This run uses the IHP SG13G2 PDK with a modified .lib file. The gates' delay, capacitance and power values were changed, so the results differ from those of the original IHP SG13G2. The other PDK files (.lef, .gds, wire RC) are unchanged.

==> src/rtl/therm_rr_arb_pkg.sv <==
// -----------------------------------------------------------------------------
// therm_rr_arb_pkg
// Shared types and helpers for the thermometer-mask round-robin arbiter.
// The helpers work on a fixed MAX_N-wide vector. Callers zero-extend their
// N-bit operands and truncate the results back to N bits.
// -----------------------------------------------------------------------------
package therm_rr_arb_pkg;

  localparam int MAX_N   = 64;
  localparam int MAX_IDW = 6;

  typedef enum logic {
    IDLE = 1'b0,
    BUSY = 1'b1
  } state_e;

  // Isolate the lowest set bit (two's-complement trick). Zero in gives zero out.
  function automatic logic [MAX_N-1:0] lowest_set(input logic [MAX_N-1:0] v);
    return v & (~v + 64'd1);
  endfunction

  // Binary index of a one-hot vector. An all-zero input returns 0.
  function automatic logic [MAX_IDW-1:0] onehot_to_bin(input logic [MAX_N-1:0] oh);
    logic [MAX_IDW-1:0] b;
    b = '0;
    for (int k = 0; k < MAX_N; k++) begin
      if (oh[k]) b = b | MAX_IDW'(k);
    end
    return b;
  endfunction

  // Priority mask after granting idx: bits above idx set, bits 0..idx clear.
  function automatic logic [MAX_N-1:0] gen_mask(input logic [MAX_IDW-1:0] idx);
    logic [MAX_N-1:0] m;
    m = '0;
    for (int k = 0; k < MAX_N; k++) begin
      m[k] = (k > int'(idx));
    end
    return m;
  endfunction

endpackage

==> src/rtl/therm_rr_arb_if.sv <==
// -----------------------------------------------------------------------------
// therm_rr_arb_if
// Request/grant bundle of the arbiter.
//   i_req      : request vector, bit k = requester k
//   i_done     : current owner releases the resource
//   o_gnt_vld  : a grant is active
//   o_gnt      : one-hot grant, zero when idle
//   o_gnt_id   : binary index of the granted requester, zero when idle
//   o_mask_err : sticky flag, the priority mask left thermometer form
// The slave modport is the arbiter side. The master modport is the requester
// side.
// -----------------------------------------------------------------------------
interface therm_rr_arb_if #(
  parameter int N = 8
) ();
  localparam int IDW = $clog2(N);

  logic [N-1:0]   i_req;
  logic           i_done;
  logic           o_gnt_vld;
  logic [N-1:0]   o_gnt;
  logic [IDW-1:0] o_gnt_id;
  logic           o_mask_err;

  modport slave (
    input  i_req, i_done,
    output o_gnt_vld, o_gnt, o_gnt_id, o_mask_err
  );

  modport master (
    output i_req, i_done,
    input  o_gnt_vld, o_gnt, o_gnt_id, o_mask_err
  );
endinterface

==> src/rtl/therm_rr_arb_mask_chk.sv <==
// -----------------------------------------------------------------------------
// therm_rr_arb_mask_chk
// Purely combinational shape check of the priority mask.
//   mask_i     : N-bit priority mask
//   is_legal_o : 1 when the mask has the form 1..10..0 (MSB-aligned), which
//                includes all-ones and all-zeros
// The complement of a legal mask is a block of low ones. Adding one to such a
// block clears every bit of it, so the AND with the complement is zero.
// -----------------------------------------------------------------------------
module therm_rr_arb_mask_chk #(
  parameter int N = 8
) (
  input  logic [N-1:0] mask_i,
  output logic         is_legal_o
);
  logic [N-1:0] inv;

  always_comb begin
    inv        = ~mask_i;
    is_legal_o = (((inv + N'(1)) & inv) == '0);
  end
endmodule

==> src/rtl/therm_rr_arb.sv <==
// -----------------------------------------------------------------------------
// therm_rr_arb
// Round-robin arbiter for N requesters sharing one resource. Rotating priority
// is held as a thermometer mask. The grant is registered and held until the
// owner raises i_done. Hand-over to the next requester happens back to back.
//   clk  : clock
//   arst : asynchronous, active-high reset
//   bus  : therm_rr_arb_if.slave (requests, done, grant outputs, mask error)
// -----------------------------------------------------------------------------
module therm_rr_arb
  import therm_rr_arb_pkg::*;
#(
  parameter int N             = 8,
  parameter bit P_MASK_CHK_EN = 1'b1
) (
  input  logic          clk,
  input  logic          arst,
  therm_rr_arb_if.slave bus
);
  localparam int IDW = $clog2(N);

  state_e         state_q, state_d;
  logic [N-1:0]   mask_q,  mask_d;
  logic [N-1:0]   gnt_q,   gnt_d;
  logic [IDW-1:0] id_q,    id_d;

  logic [MAX_N-1:0]   req_w, msk_w, hit_w, win_w;
  logic [MAX_IDW-1:0] win_idx;
  logic               any_req;
  logic               load;
  logic               rel;

  // Arbitration: masked requests win first. When none remain, fall back to the
  // raw requests, which wraps priority back to requester 0.
  always_comb begin
    req_w   = MAX_N'(bus.i_req);
    msk_w   = MAX_N'(mask_q);
    hit_w   = req_w & msk_w;
    any_req = |bus.i_req;
    win_w   = (hit_w != '0) ? lowest_set(hit_w) : lowest_set(req_w);
    win_idx = onehot_to_bin(win_w);
  end

  // State register; grant and mask registers share the same reset.
  always_ff @(posedge clk or posedge arst) begin
    if (arst) begin
      state_q <= IDLE;
      mask_q  <= '1;
      gnt_q   <= '0;
      id_q    <= '0;
    end else begin
      state_q <= state_d;
      mask_q  <= mask_d;
      gnt_q   <= gnt_d;
      id_q    <= id_d;
    end
  end

  // Next-state logic. i_done is ignored while IDLE.
  always_comb begin
    state_d = state_q;
    case (state_q)
      IDLE:    if (any_req) state_d = BUSY;
      BUSY:    if (bus.i_done && !any_req) state_d = IDLE;
      default: state_d = IDLE;
    endcase
  end

  // Output/datapath logic. A grant is loaded from IDLE, or on completion with
  // requests pending. The mask only moves when a grant is loaded.
  always_comb begin
    load   = any_req && ((state_q == IDLE) || bus.i_done);
    rel    = (state_q == BUSY) && bus.i_done && !any_req;
    gnt_d  = gnt_q;
    id_d   = id_q;
    mask_d = mask_q;
    if (load) begin
      gnt_d  = N'(win_w);
      id_d   = IDW'(win_idx);
      mask_d = N'(gen_mask(win_idx));
    end else if (rel) begin
      gnt_d  = '0;
      id_d   = '0;
    end
  end

  assign bus.o_gnt_vld = (state_q == BUSY);
  assign bus.o_gnt     = gnt_q;
  assign bus.o_gnt_id  = id_q;

  generate
    if (P_MASK_CHK_EN) begin : g_chk
      logic mask_legal;
      logic mask_err_q;

      therm_rr_arb_mask_chk #(.N(N)) u_mask_chk (
        .mask_i     (mask_q),
        .is_legal_o (mask_legal)
      );

      // Sticky until reset; arbitration is not affected by it.
      always_ff @(posedge clk or posedge arst) begin
        if (arst) mask_err_q <= 1'b0;
        else      mask_err_q <= mask_err_q | ~mask_legal;
      end

      assign bus.o_mask_err = mask_err_q;
    end else begin : g_nochk
      assign bus.o_mask_err = 1'b0;
    end
  endgenerate

endmodule

==> src/flat_wrapper.sv <==
// flat-port wrapper written by rule: the top's interface ports become plain ports
module therm_rr_arb_flat import therm_rr_arb_pkg::*;
#(
  parameter int N             = 8,
  parameter bit P_MASK_CHK_EN = 1'b1
)
  (clk, arst, bus_i_req, bus_i_done, bus_o_gnt_vld, bus_o_gnt, bus_o_gnt_id, bus_o_mask_err);
  therm_rr_arb_if #(.N(N)) bus_i ();
  input  logic clk;
  input  logic arst;
  input wire logic [$bits(bus_i.i_req)-1:0] bus_i_req;
  input wire logic [$bits(bus_i.i_done)-1:0] bus_i_done;
  output wire logic [$bits(bus_i.o_gnt_vld)-1:0] bus_o_gnt_vld;
  output wire logic [$bits(bus_i.o_gnt)-1:0] bus_o_gnt;
  output wire logic [$bits(bus_i.o_gnt_id)-1:0] bus_o_gnt_id;
  output wire logic [$bits(bus_i.o_mask_err)-1:0] bus_o_mask_err;
  assign bus_i.i_req = bus_i_req;
  assign bus_i.i_done = bus_i_done;
  assign bus_o_gnt_vld = bus_i.o_gnt_vld;
  assign bus_o_gnt = bus_i.o_gnt;
  assign bus_o_gnt_id = bus_i.o_gnt_id;
  assign bus_o_mask_err = bus_i.o_mask_err;
  therm_rr_arb #(.N(N), .P_MASK_CHK_EN(P_MASK_CHK_EN)) u_core (.clk(clk), .arst(arst), .bus(bus_i));
endmodule
==> config.mk <==
export PLATFORM = ihp-sg13g2
export DESIGN_NAME = therm_rr_arb_flat
export DESIGN_NICKNAME = d
export VERILOG_FILES = /design/src/rtl/therm_rr_arb_pkg.sv /design/src/rtl/therm_rr_arb_if.sv /design/src/rtl/therm_rr_arb_mask_chk.sv /design/src/rtl/therm_rr_arb.sv /design/src/flat_wrapper.sv
export SDC_FILE = /design/constraint.sdc
export NUM_CORES = 1
export LEC_CHECK = 0
export BUFFER_PORTS_ARGS = -buffer_cell sg13g2_buf_2
export CAP_MARGIN = 20
export CORE_UTILIZATION = 45
export CTS_BUF_LIST = sg13g2_buf_8
export CTS_CLUSTER_SIZE = 7
export DETAILED_ROUTE_END_ITERATION = 8
export LIB_FILES = /design/modified/sg13g2_stdcell_typ_1p20V_25C.lib
export PLACE_DENSITY = 0.68
export SETUP_SLACK_MARGIN = 0.02
export SYNTH_ARGS = -nofsm -noshare
export SYNTH_HDL_FRONTEND = slang
export SYNTH_SLANG_ARGS = --single-unit
==> constraint.sdc <==
create_clock -name clk -period 1.9 [get_ports clk]
set_clock_uncertainty 0.2 [all_clocks]
set_input_delay 0.19 -clock clk [delete_from_list [all_inputs] [get_ports clk]]
set_output_delay 0.19 -clock clk [all_outputs]
set_load 0.05 [all_outputs]
==> ihp-sg13g2_excerpts/config.mk <==
# From ihp-sg13g2/config.mk (excerpt)
# The design's config.mk overrides what is set with ?=.
export DONT_USE_CELLS += \
sg13g2_lgcp_1 \
sg13g2_sighold \
sg13g2_slgcp_1 \
sg13g2_dfrbp_2
export CORE_MARGIN ?= 17.5
export PLACE_DENSITY ?= 0.65
export MIN_ROUTING_LAYER    ?= Metal2
export MAX_ROUTING_LAYER    ?= Metal5
==> ihp-sg13g2_excerpts/tech.lef <==
# From ihp-sg13g2/lef/sg13g2_tech.lef (excerpt)
LAYER Metal1
  TYPE ROUTING ;
  DIRECTION HORIZONTAL ;
  PITCH 0.42 ;
  WIDTH 0.16 ;
END Metal1
LAYER Metal2
  TYPE ROUTING ;
  DIRECTION VERTICAL ;
  PITCH 0.48 ;
  WIDTH 0.20 ;
END Metal2
LAYER Metal3
  TYPE ROUTING ;
  DIRECTION HORIZONTAL ;
  PITCH 0.42 ;
  WIDTH 0.20 ;
END Metal3
LAYER Metal4
  TYPE ROUTING ;
  DIRECTION VERTICAL ;
  PITCH 0.48 ;
  WIDTH 0.20 ;
END Metal4
LAYER Metal5
  TYPE ROUTING ;
  DIRECTION HORIZONTAL ;
  PITCH 0.42 ;
  WIDTH 0.20 ;
END Metal5
# From ihp-sg13g2/lef/sg13g2_stdcell.lef (excerpt)
SITE CoreSite
  CLASS CORE ;
  SIZE 0.48 BY 3.78 ;
END CoreSite
==> ihp-sg13g2_excerpts/setRC.tcl <==
# From ihp-sg13g2/setRC.tcl (excerpt)
# kohm/um and pF/um, for estimates until the routed wires are extracted.
set_layer_rc -layer Metal2 -resistance 2.53519E-03 -capacitance 1.69121E-04
set_layer_rc -layer Metal3 -resistance 1.54329E-03 -capacitance 1.82832E-04
set_layer_rc -layer Metal4 -resistance 6.31424E-04 -capacitance 1.66454E-04
set_layer_rc -layer Metal5 -resistance 6.84051E-04 -capacitance 8.57431E-05
set_wire_rc -signal -resistance 2.07259E-03 -capacitance 1.73072E-04
set_wire_rc -clock -resistance 2.48603E-03 -capacitance 1.44812E-04
==> ihp-sg13g2_excerpts/modified/cells.lib <==
/* Modified .lib (not the original IHP SG13G2 values) */
/* Excerpt of the modified library that the flow read. Cells: for some kinds of gate, the type with
   the most total area after synthesis of run 1. Some cells of the worst setup path after synthesis
   of run 1 are included. Delay tables are given for some arcs of that path, cut to the rows and
   columns near its slews and loads. Where several tables fit an arc's edges, the slowest sets its
   delay; tables that set no delay on this path are left out. Further tables are examples, with
   their first few index points only. Everything else is left out. */
/* /design/modified/sg13g2_stdcell_typ_1p20V_25C.lib (modified) */
library (sg13g2_stdcell_typ_1p20V_25C) {
  delay_model : table_lookup;
  capacitive_load_unit (1,pf);
  leakage_power_unit : "1pW";
  time_unit : "1ns";
  voltage_unit : "1V";
  input_threshold_pct_fall : 50;
  input_threshold_pct_rise : 50;
  nom_voltage : 1.2;
  output_threshold_pct_fall : 50;
  output_threshold_pct_rise : 50;
  slew_lower_threshold_pct_fall : 20;
  slew_lower_threshold_pct_rise : 20;
  slew_upper_threshold_pct_fall : 80;
  slew_upper_threshold_pct_rise : 80;
  power_lut_template (POWER_7x7ds1) {
    variable_1 : input_transition_time;
    variable_2 : total_output_net_capacitance;
  }
  lu_table_template (TIMING_DELAY_7x7ds1) {
    variable_1 : input_net_transition;
    variable_2 : total_output_net_capacitance;
  }
  power_lut_template (passive_POWER_7x1ds1) {
    variable_1 : input_transition_time;
  }
  cell (sg13g2_a21o_1) {
    area : 12.7008;
    pin (X) {
      direction : "output";
      function : "((A1*A2)+B1)";
      timing () {
        related_pin : "A2";
        timing_sense : positive_unate;
        timing_type : combinational;
        when : "!B1";
        cell_fall (TIMING_DELAY_7x7ds1) {
          index_1 ("0.0186, 0.0966");
          index_2 ("0.001, 0.0234");
          values ( \
            "0.0985419, 0.161732", \
            "0.129168, 0.193003" \
          );
        }
      }
    }
    pin (A1) {
      direction : "input";
      capacitance : 0.00279911;
      rise_capacitance : 0.00279128;
      fall_capacitance : 0.00280695;
    }
    pin (A2) {
      direction : "input";
      capacitance : 0.00289156;
      rise_capacitance : 0.00293693;
      fall_capacitance : 0.00284618;
    }
    pin (B1) {
      direction : "input";
      capacitance : 0.00271058;
      rise_capacitance : 0.00277684;
      fall_capacitance : 0.00264433;
    }
  }
  cell (sg13g2_a22oi_1) {
    area : 10.8486;
    cell_leakage_power : 63.8779;
    pin (Y) {
      direction : "output";
      function : "!((A1*A2)+(B1*B2))";
      timing () {
        related_pin : "A1";
        timing_sense : negative_unate;
        timing_type : combinational;
        when : "(A2 * B1)";
        cell_fall (TIMING_DELAY_7x7ds1) {
          index_1 ("0.0186, 0.0966");
          index_2 ("0.001, 0.0234");
          values ( \
            "0.043599, 0.136877", \
            "0.0745645, 0.178075" \
          );
        }
      }
    }
    pin (A1) {
      direction : "input";
      capacitance : 0.00319672;
      rise_capacitance : 0.00317299;
      fall_capacitance : 0.00322045;
    }
    pin (A2) {
      direction : "input";
      capacitance : 0.00318856;
      rise_capacitance : 0.00324147;
      fall_capacitance : 0.00313566;
    }
    pin (B1) {
      direction : "input";
      capacitance : 0.00312901;
      rise_capacitance : 0.0032703;
      fall_capacitance : 0.00298772;
    }
    pin (B2) {
      direction : "input";
      capacitance : 0.00310585;
      rise_capacitance : 0.00317115;
      fall_capacitance : 0.00304056;
    }
  }
  cell (sg13g2_and2_1) {
    area : 9.072;
    cell_leakage_power : 68.805;
    pin (X) {
      direction : "output";
      function : "(A*B)";
      timing () {
        related_pin : "A";
        timing_sense : positive_unate;
        timing_type : combinational;
        cell_rise (TIMING_DELAY_7x7ds1) {
          index_1 ("0.0186, 0.0966, 0.174");
          index_2 ("0.001, 0.0234, 0.039");
          values ( \
            "0.0510491, 0.104013, 0.137664", \
            "0.0758351, 0.129549, 0.163141", \
            "0.0921005, 0.14645, 0.180217" \
          );
        }
      }
    }
    pin (A) {
      direction : "input";
      capacitance : 0.00353416;
      rise_capacitance : 0.00353667;
      fall_capacitance : 0.00353163;
    }
    pin (B) {
      direction : "input";
      capacitance : 0.00352521;
      rise_capacitance : 0.0035994;
      fall_capacitance : 0.00345101;
    }
  }
  cell (sg13g2_buf_1) {
    area : 7.2576;
    cell_leakage_power : 60.6744;
    pin (X) {
      direction : "output";
      function : "A";
      timing () {
        related_pin : "A";
        timing_sense : positive_unate;
        timing_type : combinational;
        cell_rise (TIMING_DELAY_7x7ds1) {
          index_1 ("0.0186, 0.0966");
          index_2 ("0.001, 0.0234, 0.039");
          values ( \
            "0.0258445, 0.0599638, 0.0826233", \
            "0.0431466, 0.0775986, 0.100295" \
          );
        }
      }
    }
    pin (A) {
      direction : "input";
      capacitance : 0.00224076;
      rise_capacitance : 0.0022698;
      fall_capacitance : 0.00221171;
    }
  }
  cell (sg13g2_dfrbpq_1) {
    area : 48.9888;
    cell_leakage_power : 439.044;
    pin (Q) {
      direction : "output";
      function : "IQ";
      timing () {
        related_pin : "CLK";
        timing_sense : non_unate;
        timing_type : rising_edge;
        cell_rise (TIMING_DELAY_7x7ds1) {
          index_1 ("0.0186, 0.0966, 0.174");
          index_2 ("0.001, 0.0234");
          values ( \
            "0.0922241, 0.130718", \
            "0.114391, 0.153224", \
            "0.129536, 0.168297" \
          );
        }
      }
    }
    pin (CLK) {
      direction : "input";
      capacitance : 0.00404373;
      rise_capacitance : 0.00433525;
      fall_capacitance : 0.00370363;
      internal_power () {
        rise_power (passive_POWER_7x1ds1) {
          index_1 ("0.0186, 0.0966");
          values ( \
            "0.0118201, 0.0114067" \
          );
        }
      }
    }
    pin (D) {
      direction : "input";
      capacitance : 0.00207265;
      rise_capacitance : 0.00205791;
      fall_capacitance : 0.00208739;
    }
    pin (RESET_B) {
      direction : "input";
      capacitance : 0.00742652;
      rise_capacitance : 0.00744102;
      fall_capacitance : 0.00741443;
    }
    ff (IQ,IQN) {
      clear : "RESET_B'";
      clocked_on : "CLK";
      next_state : "D";
    }
  }
  cell (sg13g2_inv_1) {
    area : 5.4432;
    cell_leakage_power : 45.3623;
    pin (Y) {
      direction : "output";
      function : "!(A)";
      timing () {
        related_pin : "A";
        timing_sense : negative_unate;
        timing_type : combinational;
        cell_rise (TIMING_DELAY_7x7ds1) {
          index_1 ("0.0186, 0.0966, 0.174");
          index_2 ("0.001, 0.0234");
          values ( \
            "0.0168631, 0.0696155", \
            "0.0326634, 0.104451", \
            "0.0405566, 0.132045" \
          );
        }
      }
    }
    pin (A) {
      direction : "input";
      capacitance : 0.00384238;
      rise_capacitance : 0.00391173;
      fall_capacitance : 0.00377305;
    }
  }
  cell (sg13g2_nand2_1) {
    area : 7.2576;
    cell_leakage_power : 51.9972;
    pin (Y) {
      direction : "output";
      function : "!(A*B)";
      internal_power () {
        related_pin : "B";
        rise_power (POWER_7x7ds1) {
          index_1 ("0.0186, 0.0966, 0.174");
          index_2 ("0.001, 0.0234");
          values ( \
            "0.00180306, 0.00193944", \
            "0.00166205, 0.00181361", \
            "0.00176959, 0.00175661" \
          );
        }
      }
    }
    pin (A) {
      direction : "input";
      capacitance : 0.00305909;
      rise_capacitance : 0.0031033;
      fall_capacitance : 0.00301487;
    }
    pin (B) {
      direction : "input";
      capacitance : 0.00315681;
      rise_capacitance : 0.00328179;
      fall_capacitance : 0.00303181;
    }
  }
  cell (sg13g2_nand4_1) {
    area : 10.8864;
    pin (Y) {
      direction : "output";
      function : "!(A*B*C*D)";
      timing () {
        related_pin : "A";
        timing_sense : negative_unate;
        timing_type : combinational;
        cell_rise (TIMING_DELAY_7x7ds1) {
          index_1 ("0.0186, 0.0966");
          index_2 ("0.001, 0.0234");
          values ( \
            "0.0228937, 0.076232", \
            "0.0441213, 0.112558" \
          );
        }
      }
    }
    pin (A) {
      direction : "input";
      capacitance : 0.00304329;
      rise_capacitance : 0.00307662;
      fall_capacitance : 0.00300995;
    }
    pin (B) {
      direction : "input";
      capacitance : 0.00319096;
      rise_capacitance : 0.0032934;
      fall_capacitance : 0.00308851;
    }
    pin (C) {
      direction : "input";
      capacitance : 0.00321081;
      rise_capacitance : 0.00332673;
      fall_capacitance : 0.0030949;
    }
    pin (D) {
      direction : "input";
      capacitance : 0.0031793;
      rise_capacitance : 0.00330855;
      fall_capacitance : 0.00305007;
    }
  }
  cell (sg13g2_nor2b_1) {
    area : 9.072;
    cell_leakage_power : 98.9961;
    pin (Y) {
      direction : "output";
      function : "!(A+!B_N)";
    }
    pin (A) {
      direction : "input";
      capacitance : 0.0032743;
      rise_capacitance : 0.00335707;
      fall_capacitance : 0.00319153;
    }
    pin (B_N) {
      direction : "input";
      capacitance : 0.00253784;
      rise_capacitance : 0.00257167;
      fall_capacitance : 0.00250403;
    }
  }
  cell (sg13g2_nor3_2) {
    area : 16.3296;
    pin (Y) {
      direction : "output";
      function : "!(A+B+C)";
      timing () {
        related_pin : "A";
        timing_sense : negative_unate;
        timing_type : combinational;
        cell_rise (TIMING_DELAY_7x7ds1) {
          index_1 ("0.0186, 0.0966");
          index_2 ("0.001, 0.0468");
          values ( \
            "0.0453833, 0.178433", \
            "0.0616788, 0.196216" \
          );
        }
      }
    }
    pin (A) {
      direction : "input";
      capacitance : 0.00645085;
      rise_capacitance : 0.00637718;
      fall_capacitance : 0.00652453;
    }
    pin (B) {
      direction : "input";
      capacitance : 0.00644202;
      rise_capacitance : 0.00644017;
      fall_capacitance : 0.00644385;
    }
    pin (C) {
      direction : "input";
      capacitance : 0.00624047;
      rise_capacitance : 0.00643233;
      fall_capacitance : 0.0060486;
    }
  }
  cell (sg13g2_o21ai_1) {
    area : 9.072;
    cell_leakage_power : 63.32;
    pin (Y) {
      direction : "output";
      function : "!((A1+A2)*B1)";
      timing () {
        related_pin : "A1";
        timing_sense : negative_unate;
        timing_type : combinational;
        cell_rise (TIMING_DELAY_7x7ds1) {
          index_1 ("0.0186, 0.0966, 0.174, 0.3294");
          index_2 ("0.001, 0.0234");
          values ( \
            "0.0501311, 0.16772", \
            "0.0715112, 0.192024", \
            "0.085413, 0.212824", \
            "0.105135, 0.250891" \
          );
        }
      }
      internal_power () {
        related_pin : "B1";
        rise_power (POWER_7x7ds1) {
          index_1 ("0.0186, 0.0966, 0.174");
          index_2 ("0.001, 0.0234");
          values ( \
            "0.00176066, 0.00229458", \
            "0.00160122, 0.0020492", \
            "0.00175537, 0.00189881" \
          );
        }
      }
    }
    pin (A1) {
      direction : "input";
      capacitance : 0.00475389;
      rise_capacitance : 0.00488449;
      fall_capacitance : 0.00462328;
    }
    pin (A2) {
      direction : "input";
      capacitance : 0.00471025;
      rise_capacitance : 0.00497383;
      fall_capacitance : 0.00444666;
    }
    pin (B1) {
      direction : "input";
      capacitance : 0.00452558;
      rise_capacitance : 0.00465246;
      fall_capacitance : 0.00439869;
    }
  }
  cell (sg13g2_or3_1) {
    area : 12.7008;
    cell_leakage_power : 115.827;
    pin (X) {
      direction : "output";
      function : "(A+B+C)";
      timing () {
        related_pin : "A";
        timing_sense : positive_unate;
        timing_type : combinational;
        cell_rise (TIMING_DELAY_7x7ds1) {
          index_1 ("0.0186, 0.0966");
          index_2 ("0.001, 0.0234");
          values ( \
            "0.0329238, 0.0674205", \
            "0.0537754, 0.0884733" \
          );
        }
      }
    }
    pin (A) {
      direction : "input";
      capacitance : 0.00293148;
      rise_capacitance : 0.00294344;
      fall_capacitance : 0.00291954;
    }
    pin (B) {
      direction : "input";
      capacitance : 0.00285622;
      rise_capacitance : 0.00289775;
      fall_capacitance : 0.00281469;
    }
    pin (C) {
      direction : "input";
      capacitance : 0.00271548;
      rise_capacitance : 0.00282431;
      fall_capacitance : 0.00260666;
    }
  }
}
(results with the modified .lib)
# Use of the excerpt's cells after synthesis of run 1
[synth_cells_by_type]
columns = ["cell_type", "n", "total_area_um2"]
rows = [
  ["dfrbpq_1", 21, 1028.8],
  ["nand2_1", 23, 166.9],
  ["o21ai_1", 16, 145.2],
  ["a22oi_1", 6, 65.1],
  ["a21o_1", 5, 63.5],
  ["nor2b_1", 6, 54.4],
  ["inv_1", 9, 49.0],
  ["and2_1", 5, 45.4],
  ["nand4_1", 3, 32.7],
  ["nor3_2", 2, 32.7],
  ["buf_1", 2, 14.5],
  ["or3_1", 1, 12.7],
  ["types not in the excerpt (12)", 35, 333.8],
  ["total", 134, 2044.6],
]

# Cell delays on the worst setup path before layout of run 1
# Ideal clock, no wire load.
[synth_launch]
path_kind = "input port to flip-flop"
input_arrival_ns = 0.1900
[synth_arcs]
columns = ["cell_type", "pins", "edges", "input_slew_ns", "load_pF", "cell_delay_ns"]
rows = [
  ["nor3_2", "A->Y", "fall->rise", 0.0000, 0.0163, 0.0858],
  ["nand3_1", "A->Y", "rise->fall", 0.0881, 0.0137, 0.1257],
  ["o21ai_1", "A1->Y", "fall->rise", 0.1186, 0.0063, 0.1043],
  ["a22oi_1", "A1->Y", "rise->fall", 0.0789, 0.0063, 0.0915],
  ["a21o_1", "A2->X", "fall->fall", 0.0712, 0.0104, 0.1460],
  ["nand4_1", "A->Y", "fall->rise", 0.0487, 0.0021, 0.0339],
]
[synth_path_end]
arrival_ns = 0.7770
required_time_ns = 1.6288
setup_slack_ns = 0.8518

(results with the modified .lib)
==> impl_metrics.env, run 1 <==
export IMPL_swShare=0.318
export IMPL_coreArea_um2=4290
export IMPL_cts_buffers=5
export IMPL_max_freq_ghz=0.852
export IMPL_required_ps=1700
export IMPL_setup_viol=0
export IMPL_critical_path_reg2reg_endpoint="u_core.mask_q[1]"
export IMPL_rsz0062_at_grt="false"
export IMPL_p_sw_w=0.000514
export IMPL_clk_path_buf_depth=2
export IMPL_die_h_um=102
export IMPL_pwr_density_cell_nw_per_um2=636
export IMPL_viasPerCell=6.18
export IMPL_hold_path_class="flop to flop"
export IMPL_cp_arrival_ps=970
export IMPL_r2r_start="u_core.mask_q[7]"
export IMPL_cts_tree="built"
export IMPL_initialDrtViolationCount=116
export IMPL_hpwl_mm=3.36
export IMPL_status="finished clean"
export IMPL_ff_latch_area_um2=1030
export IMPL_diodes=0
export IMPL_hold_viol=0
export IMPL_clock_latency_ps=70
export IMPL_finalNetCount=186
export IMPL_fillers=233
export IMPL_p_seq_frac=0.539
export IMPL_ys_seq_area_frac=0.503
export IMPL_period_share=0.618
export IMPL_die_x_um=102
export IMPL_avgSynthCellArea_um2=15.3
export IMPL_maxCapViolations=0
export IMPL_worst_pin_slew_ps=196
export IMPL_grt_pass1_wl_mm=7.06
export IMPL_crit_slowest_cell="a21o_1"
export IMPL_syn_to_final_growth_pct=24.2
export IMPL_fin_crit_ps=1170
export IMPL_start_kind="primary input"
export IMPL_r2r_cells=6
export IMPL_start_util=0.477
export IMPL_grt_pass1_vias=1164
export IMPL_worst_slack_ps=727
export IMPL_wl_per_cell_um=24.2
export IMPL_clockPowerShare=0.177
export IMPL_postRouteAntennaNets=0
export IMPL_final_setup_tns_ps=0
export IMPL_vdd_drop_max_uv=8020
export IMPL_cts_sinks=21
export IMPL_path_clk_slew_ps=20
export IMPL_pwr_share_comb=0.285
export IMPL_crit_buf_inv=1
export IMPL_crit_chain="buf_2, nor3_2, nand3_1, o21ai_1, a22oi_1, a21o_1, nand4_1"
export IMPL_whs_ps=2.49
export IMPL_gp_congestion=0.491
export IMPL_track_usage=0.0622
export IMPL_drc_errors=0
export IMPL_cp_end_kind="flop"
export IMPL_fin_util=0.592
export IMPL_syn_nets=145
export IMPL_leakagePower_nw=82.0
export IMPL_cp_slowest_stage_delay_ps=170
export IMPL_boundaryPins=24
export IMPL_drive_above_1_share=0.182
export IMPL_ys_ff_latch=21
export IMPL_synth_distinct_cells=24
export IMPL_synthFlopType="dfrbpq_1"
export IMPL_drv_fanout=0
export IMPL_r2r_slack_ps=820
export IMPL_cts_htree_levels=2
export IMPL_min_from="u_core.bus.o_mask_err"
export IMPL_synth_cells=134
export IMPL_die_area_um2=10500
export IMPL_total_power_w=0.00162
export IMPL_min_path_cells=2
export IMPL_worstSetupStartpoint="bus_i_req[1]"
export IMPL_taps=0
export IMPL_io_buffer_count=23
export IMPL_row_count=17
export IMPL_path_class="primary input to flop"
export IMPL_antenna_found_initial=0
export IMPL_dr_total_vias=1087
export IMPL_p_int_w=0.00110
export IMPL_critPathTopFamily="compound AO/OA/AOI/OAI gates"
export IMPL_grt_max_degree=9
export IMPL_synth_warnings=1
export IMPL_dr_pass1_iters=4
export IMPL_synthesis_area_um2=2040
export IMPL_wl_mm=4.26
export IMPL_grt_overflow=0
export IMPL_maxSlewViolCount=0
export IMPL_min_to="u_core.bus.o_mask_err"
export IMPL_ctsRootBufferMaster="buf_8"
export IMPL_cp_max_fo=5
export IMPL_cts_setup_buffers=0
export IMPL_post_place_ws_ps=659
export IMPL_slew_headroom=0.922
export IMPL_multi_input_area_um2=945
## routing by layer
layer | track usage | share of wire | routed length (µm) | up-vias
Metal5 | 0 | 0 | 0 | -
Metal4 | 0.00140 | 0.035 | 149 | 0
Metal3 | 0.0901 | 0.42 | 1810 | 28
Metal2 | 0.168 | 0.54 | 2300 | 496
Metal1 | - | - | - | 563
## registers in the layout, summed over array words and instances, names as in the netlist
name / count
u_core.bus.o_mask_err: 1
u_core.mask_q: 8
u_core.bus.o_gnt_vld: 1
u_core.bus.o_gnt: 8
u_core.bus.o_gnt_id: 3
## metrics by stage
step	cells	cell area [µm²]
2_1_floorplan	134	2040
3_3_place_gp	160	2280
3_5_place_dp	160	2280
4_1_cts	176	2540
5_1_grt	176	2540
6_report	176	2540
## worst reg2reg max path, stage by stage (launching register included)
cell	delay, ps
dfrbpq_1	130
nand2b_1	90
nand3_1	140
o21ai_1	130
a22oi_1	110
a21o_1	170
nand4_1	50
## cells in the mapped netlist, types with 2 or more instances
cell type | n | area share
a21oi_1 | 6 | 0.027
nor2b_1 | 6 | 0.027
buf_1 | 2 | 0.0071
nor2_1 | 3 | 0.011
a21o_1 | 5 | 0.031
o21ai_1 | 16 | 0.071
nor3_1 | 3 | 0.013
inv_1 | 9 | 0.024
a22oi_1 | 6 | 0.032
nand2b_1 | 10 | 0.044
nand3_1 | 5 | 0.022
nand2_1 | 23 | 0.082
nand4_1 | 3 | 0.016
and2_1 | 5 | 0.022
dfrbpq_1 | 21 | 0.50
and4_1 | 2 | 0.014
nor3_2 | 2 | 0.016
## power groups by stage
stage                     logic, W  registers [W]  clock network (W)
after global placement    0.000409       0.000878                  0
after detailed placement  0.000416       0.000878                  0
final                     0.000460       0.000871           0.000285
after CTS                 0.000462       0.000871           0.000287
after global routing      0.000505       0.000884           0.000306
after floorplan           0.000204       0.000965                  0
## worst max path at each step
stage / endpoint / slack [ps] / depth (start not counted)
detailed placement: u_core.mask_q[4] / 660 / 7
floorplan: u_core.mask_q[1] / 850 / 6
CTS: u_core.mask_q[4] / 730 / 7
global route: u_core.mask_q[4] / 640 / 7
finish: u_core.mask_q[1] / 730 / 7
global placement: u_core.mask_q[1] / 720 / 7
## kinds of logic after synthesis
| family | Yosys count | synth area share |
|---|---|---|
| simple gates | 67 | 0.295 |
| compound gates | 34 | 0.168 |
| flops | 21 | 0.503 |
| buf+inv | 12 | 0.0346 |
## cell type report
class / instances / share of cell area
Clock buffer: 5 / 0.0464
Clock inverter: 3 / 0.00643
Inverter: 10 / 0.0221
Multi-Input combinational cell: 101 / 0.372
Sequential cell: 21 / 0.405
Timing Repair Buffer: 36 / 0.148
## layout by cell type, fill, tap and decap left out, types with 5 or more instances in the layout
cell	count
nor2b_1	6
buf_2	23
and2_1	5
nand2_1	23
a21o_1	5
nand3_1	5
dfrbpq_1	21
buf_1	5
o21ai_1	16
nand2b_1	10
a22oi_1	6
inv_1	12
buf_8	5
a21oi_1	6
dlygate4sd3_1	8
## repair_timing
| action | CTS | global route |
|---|---|---|
| endpoints found under the setup margin | 0 | 0 |
| endpoints found under the hold margin | 8 | 0 |
| gates resized for setup | 0 | 0 |
| hold buffers | 8 | 0 |
No activity file was read; power rests on OpenSTA's default activity.
==> run 2: changes to the inputs <==
==> constraint.sdc (replaced) <==
create_clock -name clk -period 1.1 [get_ports clk]
set_clock_uncertainty 0.2 [all_clocks]
set_input_delay 0.11 -clock clk [delete_from_list [all_inputs] [get_ports clk]]
set_output_delay 0.11 -clock clk [all_outputs]
set_load 0.05 [all_outputs]
(results with the modified .lib)
==> run 2 against run 1 <==
Clock-buffer cell count unchanged. Via count up 8.6%. Register-to-register slack worse by 740 ps. Cell area up 8.3%. Largest cell class unchanged. Critical path type unchanged. Sequential power up 72%. Largest power group unchanged. Critical endpoint is now u_core.bus.o_gnt[0]. Worst setup slack worse by 650 ps. Wire length up 1.8%. Total power up 76%.
==> impl_metrics.env, run 2 (synthesis gave the netlist of run 1 again) <==
export IMPL_crit_chain="buf_2, nor3_2, buf_2, nand3_1, buf_1, o21ai_1, buf_2, buf_4, nand2_1, nand2_1, dlygate4sd3_1"
export IMPL_r2r_start="u_core.mask_q[3]"
export IMPL_path_class="primary input to flop"
export IMPL_min_from="u_core.mask_q[0]"
export IMPL_fin_crit_ps=1020
export IMPL_final_setup_tns_ps=0
export IMPL_multi_input_area_um2=971
export IMPL_cp_common_cell="buf_2"
export IMPL_dr_pass1_iters=4
export IMPL_final_cell_mix="buf_2 (26), nand2_1 (23), buf_1 (22)"
export IMPL_final_common_cell="buf_2"
export IMPL_layout_cells_non_filler=198
export IMPL_die_h_um=102
export IMPL_cp_end_kind="flop"
export IMPL_metal3_usage=0.0915
export IMPL_setup_viol=0
export IMPL_hold_path_class="flop to flop"
export IMPL_required_ps=900
export IMPL_cp_max_fo=8
export IMPL_ff_latch_area_um2=1030
export IMPL_maxSlewViolCount=0
export IMPL_grt_overflow=0
export IMPL_coreArea_um2=4290
export IMPL_boundaryPins=24
export IMPL_start_kind="primary input"
export IMPL_status="finished clean"
export IMPL_fillers=229
export IMPL_finalNetCount=208
export IMPL_whs_ps=6.19
export IMPL_io_buffer_count=23
export IMPL_fin_util=0.642
export IMPL_die_x_um=102
export IMPL_hpwl_mm=3.34
export IMPL_grt_max_degree=9
export IMPL_drc_errors=0
export IMPL_syn_to_final_growth_pct=34.5
export IMPL_track_usage=0.0604
export IMPL_grt_pass1_wl_mm=6.96
export IMPL_crit_slowest_cell="dlygate4sd3_1"
export IMPL_worstSetupStartpoint="bus_i_req[0]"
export IMPL_dp_cells=175
export IMPL_die_area_um2=10500
export IMPL_maxCapViolations=0
export IMPL_wl_mm=4.34
export IMPL_pwr_density_cell_nw_per_um2=1040
export IMPL_period_share=0.932
export IMPL_start_util=0.477
export IMPL_path_clk_slew_ps=20
export IMPL_cts_sinks=21
export IMPL_grt_pass1_vias=1166
export IMPL_max_freq_ghz=0.976
export IMPL_critPathTopFamily="buffers and inverters"
export IMPL_total_power_w=0.00285
export IMPL_wl_per_cell_um=21.9
export IMPL_rsz0062_at_grt="false"
export IMPL_cp_arrival_ps=830
export IMPL_diodes=0
export IMPL_top_usage_layer="Metal2"
export IMPL_dr_total_vias=1181
export IMPL_vdd_drop_max_uv=10600
export IMPL_clock_latency_ps=70
export IMPL_antenna_found_initial=0
export IMPL_cts_tree="built"
export IMPL_cts_htree_levels=2
export IMPL_gp_congestion=0.492
export IMPL_drive_above_1_share=0.217
export IMPL_ctsRootBufferMaster="buf_8"
export IMPL_initialDrtViolationCount=88
export IMPL_viasPerCell=5.96
export IMPL_row_count=17
export IMPL_clk_path_buf_depth=2
export IMPL_postRouteAntennaNets=0
export IMPL_hold_viol=0
export IMPL_grt_use_metal4=0
export IMPL_cts_buffers=5
export IMPL_leakagePower_nw=73.6
export IMPL_worst_pin_slew_ps=162
export IMPL_slew_headroom=0.936
export IMPL_taps=0
export IMPL_crit_buf_inv=6
export IMPL_grt_use_metal2=0.159
export IMPL_cp_slowest_stage_delay_ps=190
export IMPL_drv_fanout=0
-- run 2: cell count changes in the layout (fill, tap and decap cells not counted), sizes merged --
cell / delta
dlygate4sd3: +1
buf: +21
-- run 2: worst reg2reg max path, stage by stage (launching register included) --
cell	delay [ps]
dfrbpq_2	120
nand2b_2	70
nand3_1	100
nor3_1	80
buf_2	50
nand2b_1	50
nand3_1	60
nand2_1	40
dlygate4sd3_1	190
-- run 2: final timing paths --
path                                             to  slack [ps]  cells past startpoint
min in group asynchronous       u_core.bus.o_gnt[4]          40                      2
worst min-delay path               u_core.mask_q[0]           6                      2
worst min register to register     u_core.mask_q[0]           6                      2
worst max-delay path            u_core.bus.o_gnt[0]          80                     11
max in group asynchronous          u_core.mask_q[6]         530                      3
worst max register to register  u_core.bus.o_gnt[0]          80                      8
-- run 2: layout make-up --
| cell class | count | share of cell area |
|---|---|---|
| sequential | 21 | 0.375 |
| multi-input combinational | 101 | 0.353 |
| timing repair buffer | 58 | 0.203 |
| clock buffer | 5 | 0.0429 |
| inverter | 10 | 0.0204 |
| clock inverter | 3 | 0.00594 |
-- run 2: where the power goes --
part,switching (W),internal (W)
Combinational,0.000561,0.000305
Clock,0.000237,0.000242
Sequential,0.0000972,0.00141
-- run 2: layer usage --
layer / share of wire / wire (µm)
Metal3: 0.42 / 1840
Metal5: 0 / 0
Metal4: 0.034 / 146
Metal2: 0.54 / 2350
-- run 2: repair_timing --
| item | CTS | global route |
|---|---|---|
| resized for setup | 0 | 11 |
| hold buffers | 9 | 0 |
| setup buffers | 0 | 6 |
| endpoints found under the setup margin | 0 | 8 |
| hold endpoints to repair | 8 | 0 |
-- run 2: through the flow --
stage          area, µm²  worst slack, ps
6_report            2750             75.3
5_1_grt             2750             20.2
4_1_cts             2670             40.0
3_5_place_dp        2390             3.83
3_3_place_gp        2390             16.0
2_1_floorplan       2040              132
==> run 3: changes to the inputs <==
--- a/config.mk
+++ b/config.mk
@@ -5,7 +5,7 @@
 export SDC_FILE = /design/constraint.sdc
 export NUM_CORES = 1
 export LEC_CHECK = 0
-export BUFFER_PORTS_ARGS = -buffer_cell sg13g2_buf_2
+export BUFFER_PORTS_ARGS = -buffer_cell sg13g2_buf_4
 export CAP_MARGIN = 20
 export CORE_UTILIZATION = 45
 export CTS_BUF_LIST = sg13g2_buf_8
(results with the modified .lib)
==> run 3 against run 2 <==
The run now ends with hold timing unresolved. First-iteration DRC count is 10% higher. Sequential share of layout area is 0.76 points lower. Via count about the same. Worst setup slack got worse by 0.67 ps. Sequential power is essentially flat. Register-to-register slack about the same. Flip-flop and latch count unchanged. Wire length grew 5.1%. Fmax barely moved. Critical path depth fell by 5. Non-clock buffer count down 7. Critical path type is now flop to flop. Largest cell class unchanged.
==> impl_metrics.env, run 3 (synthesis gave the netlist of run 1 again) <==
export IMPL_status="finished, violations left"
export IMPL_violations="hold timing"
export IMPL_ctsRootBufferMaster="buf_8"
export IMPL_min_path_cells=2
export IMPL_layout_cells_non_filler=191
export IMPL_crit_chain="nor2b_1, nor3_1, and4_1, a22oi_1, a21o_1, o21ai_1"
export IMPL_die_x_um=102
export IMPL_r2r_cells=6
export IMPL_row_count=17
export IMPL_maxCapViolations=0
export IMPL_p_seq_frac=0.521
export IMPL_grt_pass1_wl_mm=7.52
export IMPL_drv_fanout=0
export IMPL_path_clk_slew_ps=20
export IMPL_cp_arrival_ps=820
export IMPL_min_to="u_core.mask_q[0]"
export IMPL_initialDrtViolationCount=97
export IMPL_start_kind="flop"
export IMPL_start_util=0.477
export IMPL_hold_path_class="flop to flop"
export IMPL_required_ps=900
export IMPL_wl_per_cell_um=23.9
export IMPL_postRouteAntennaNets=0
export IMPL_finalNetCount=201
export IMPL_cp_end_kind="flop"
export IMPL_rsz0062_at_grt="false"
export IMPL_drc_errors=0
export IMPL_die_area_um2=10500
export IMPL_critPathTopFamily="simple AND/OR/NAND/NOR gates"
export IMPL_viasPerCell=6.18
export IMPL_multi_input_area_um2=958
export IMPL_metal3_usage=0.0915
export IMPL_syn_to_final_growth_pct=36.8
export IMPL_final_cell_mix="nand2_1 (23), buf_4 (23), dfrbpq_1 (21)"
export IMPL_crit_buf_inv=0
export IMPL_gp_congestion=0.481
export IMPL_setup_viol=0
export IMPL_path_class="flop to flop"
export IMPL_grt_use_metal2=0.179
export IMPL_cts_htree_levels=2
export IMPL_top_usage_layer="Metal2"
export IMPL_whs_ps=-1.56
export IMPL_track_usage=0.0663
export IMPL_critical_path_reg2reg_endpoint="u_core.mask_q[4]"
export IMPL_boundaryPins=24
export IMPL_pwr_share_comb=0.308
export IMPL_clockPowerShare=0.171
export IMPL_min_from="u_core.mask_q[0]"
export IMPL_worst_pin_slew_ps=173
export IMPL_crit_slowest_cell="and4_1"
export IMPL_worst_slack_ps=74.6
export IMPL_slew_headroom=0.931
export IMPL_antenna_found_initial=0
export IMPL_r2r_start="u_core.mask_q[2]"
export IMPL_maxSlewViolCount=0
export IMPL_io_buffer_count=23
export IMPL_die_h_um=102
export IMPL_fin_crit_ps=1030
export IMPL_diodes=0
export IMPL_leakagePower_nw=70.3
export IMPL_cp_max_fo=5
export IMPL_grt_pass1_vias=1230
export IMPL_ff_latch_area_um2=1030
export IMPL_pwr_density_cell_nw_per_um2=1030
export IMPL_dr_total_vias=1180
export IMPL_grt_overflow=0
export IMPL_max_freq_ghz=0.975
export IMPL_taps=0
export IMPL_post_place_ws_ps=-6.77
export IMPL_hold_viol=1
export IMPL_cts_buffers=5
export IMPL_clk_path_buf_depth=2
export IMPL_cts_tree="built"
export IMPL_clock_latency_ps=70
export IMPL_dp_cells=173
export IMPL_swShare=0.317
export IMPL_cts_sinks=21
export IMPL_hpwl_mm=3.54
export IMPL_p_sw_w=0.000910
export IMPL_total_power_w=0.00287
export IMPL_dr_pass1_iters=4
export IMPL_coreArea_um2=4290
export IMPL_vdd_drop_max_uv=8010
export IMPL_cp_slowest_stage_delay_ps=160
export IMPL_fillers=245
export IMPL_grt_max_degree=9
export IMPL_r2r_slack_ps=70
export IMPL_p_int_w=0.00196
export IMPL_wl_mm=4.56
export IMPL_period_share=0.932
export IMPL_drive_above_1_share=0.183
export IMPL_grt_use_metal4=0.00746
## run 3: changes by cell type in the layout (fill, tap and decap cells not counted), sizes merged
cell,change
buf,-7
## run 3: through the flow
stage          area, µm²  setup TNS [ps]   util
2_1_floorplan       2040               0      -
3_3_place_gp        2500               0  0.582
3_5_place_dp        2500           -10.4  0.582
4_1_cts             2780               0  0.648
5_1_grt             2800               0  0.653
6_report            2800               0  0.653
## run 3: worst register-to-register path: cells and delay by family (launching register included)
kind | cells | stage delay (ps)
and+or+nand+nor | 3 | 330
DFF | 1 | 130
AOI/OAI and AO/OA | 3 | 280
## run 3: final cells by class
| class | instances | share of cell area |
|---|---|---|
| Clock inverter | 3 | 0.00584 |
| Timing Repair Buffer | 51 | 0.222 |
| Multi-Input combinational cell | 101 | 0.342 |
| Clock buffer | 5 | 0.0422 |
| Sequential cell | 21 | 0.368 |
| Inverter | 10 | 0.0201 |
## run 3: power groups by stage
stage	Combinational (W)	Clock [W]	Sequential, W
6_report	0.000883	0.000491	0.00150
5_1_grt	0.000970	0.000535	0.00151
4_1_cts	0.000874	0.000502	0.00149
3_5_place_dp	0.000794	0	0.00150
3_3_place_gp	0.000778	0	0.00150
2_1_floorplan	0.000353	0	0.00167
## run 3: worst max path at each step
stage                                start  slack [ps]  cells past startpoint                to
final                     u_core.mask_q[2]          70                      6  u_core.mask_q[4]
after global routing      u_core.mask_q[6]          20                      7  u_core.mask_q[1]
after CTS                 u_core.mask_q[6]          40                      6  u_core.mask_q[1]
after detailed placement      bus_i_req[2]          -7                      8  u_core.mask_q[4]
after global placement        bus_i_req[2]          60                      8  u_core.mask_q[4]
after floorplan               bus_i_req[2]         130                      6  u_core.mask_q[1]
## run 3: what timing repair did
item,in CTS,in global routing
setup endpoints to repair,0,4
hold endpoints to repair,8,0
gates resized for setup,0,2
setup buffers,0,1
hold buffers,9,0
## run 3: routing by layer
metal	vias to the layer above	wire, µm
Metal5	-	0
Metal4	0	396
Metal3	50	1850
Metal2	534	2310
Metal1	596	-
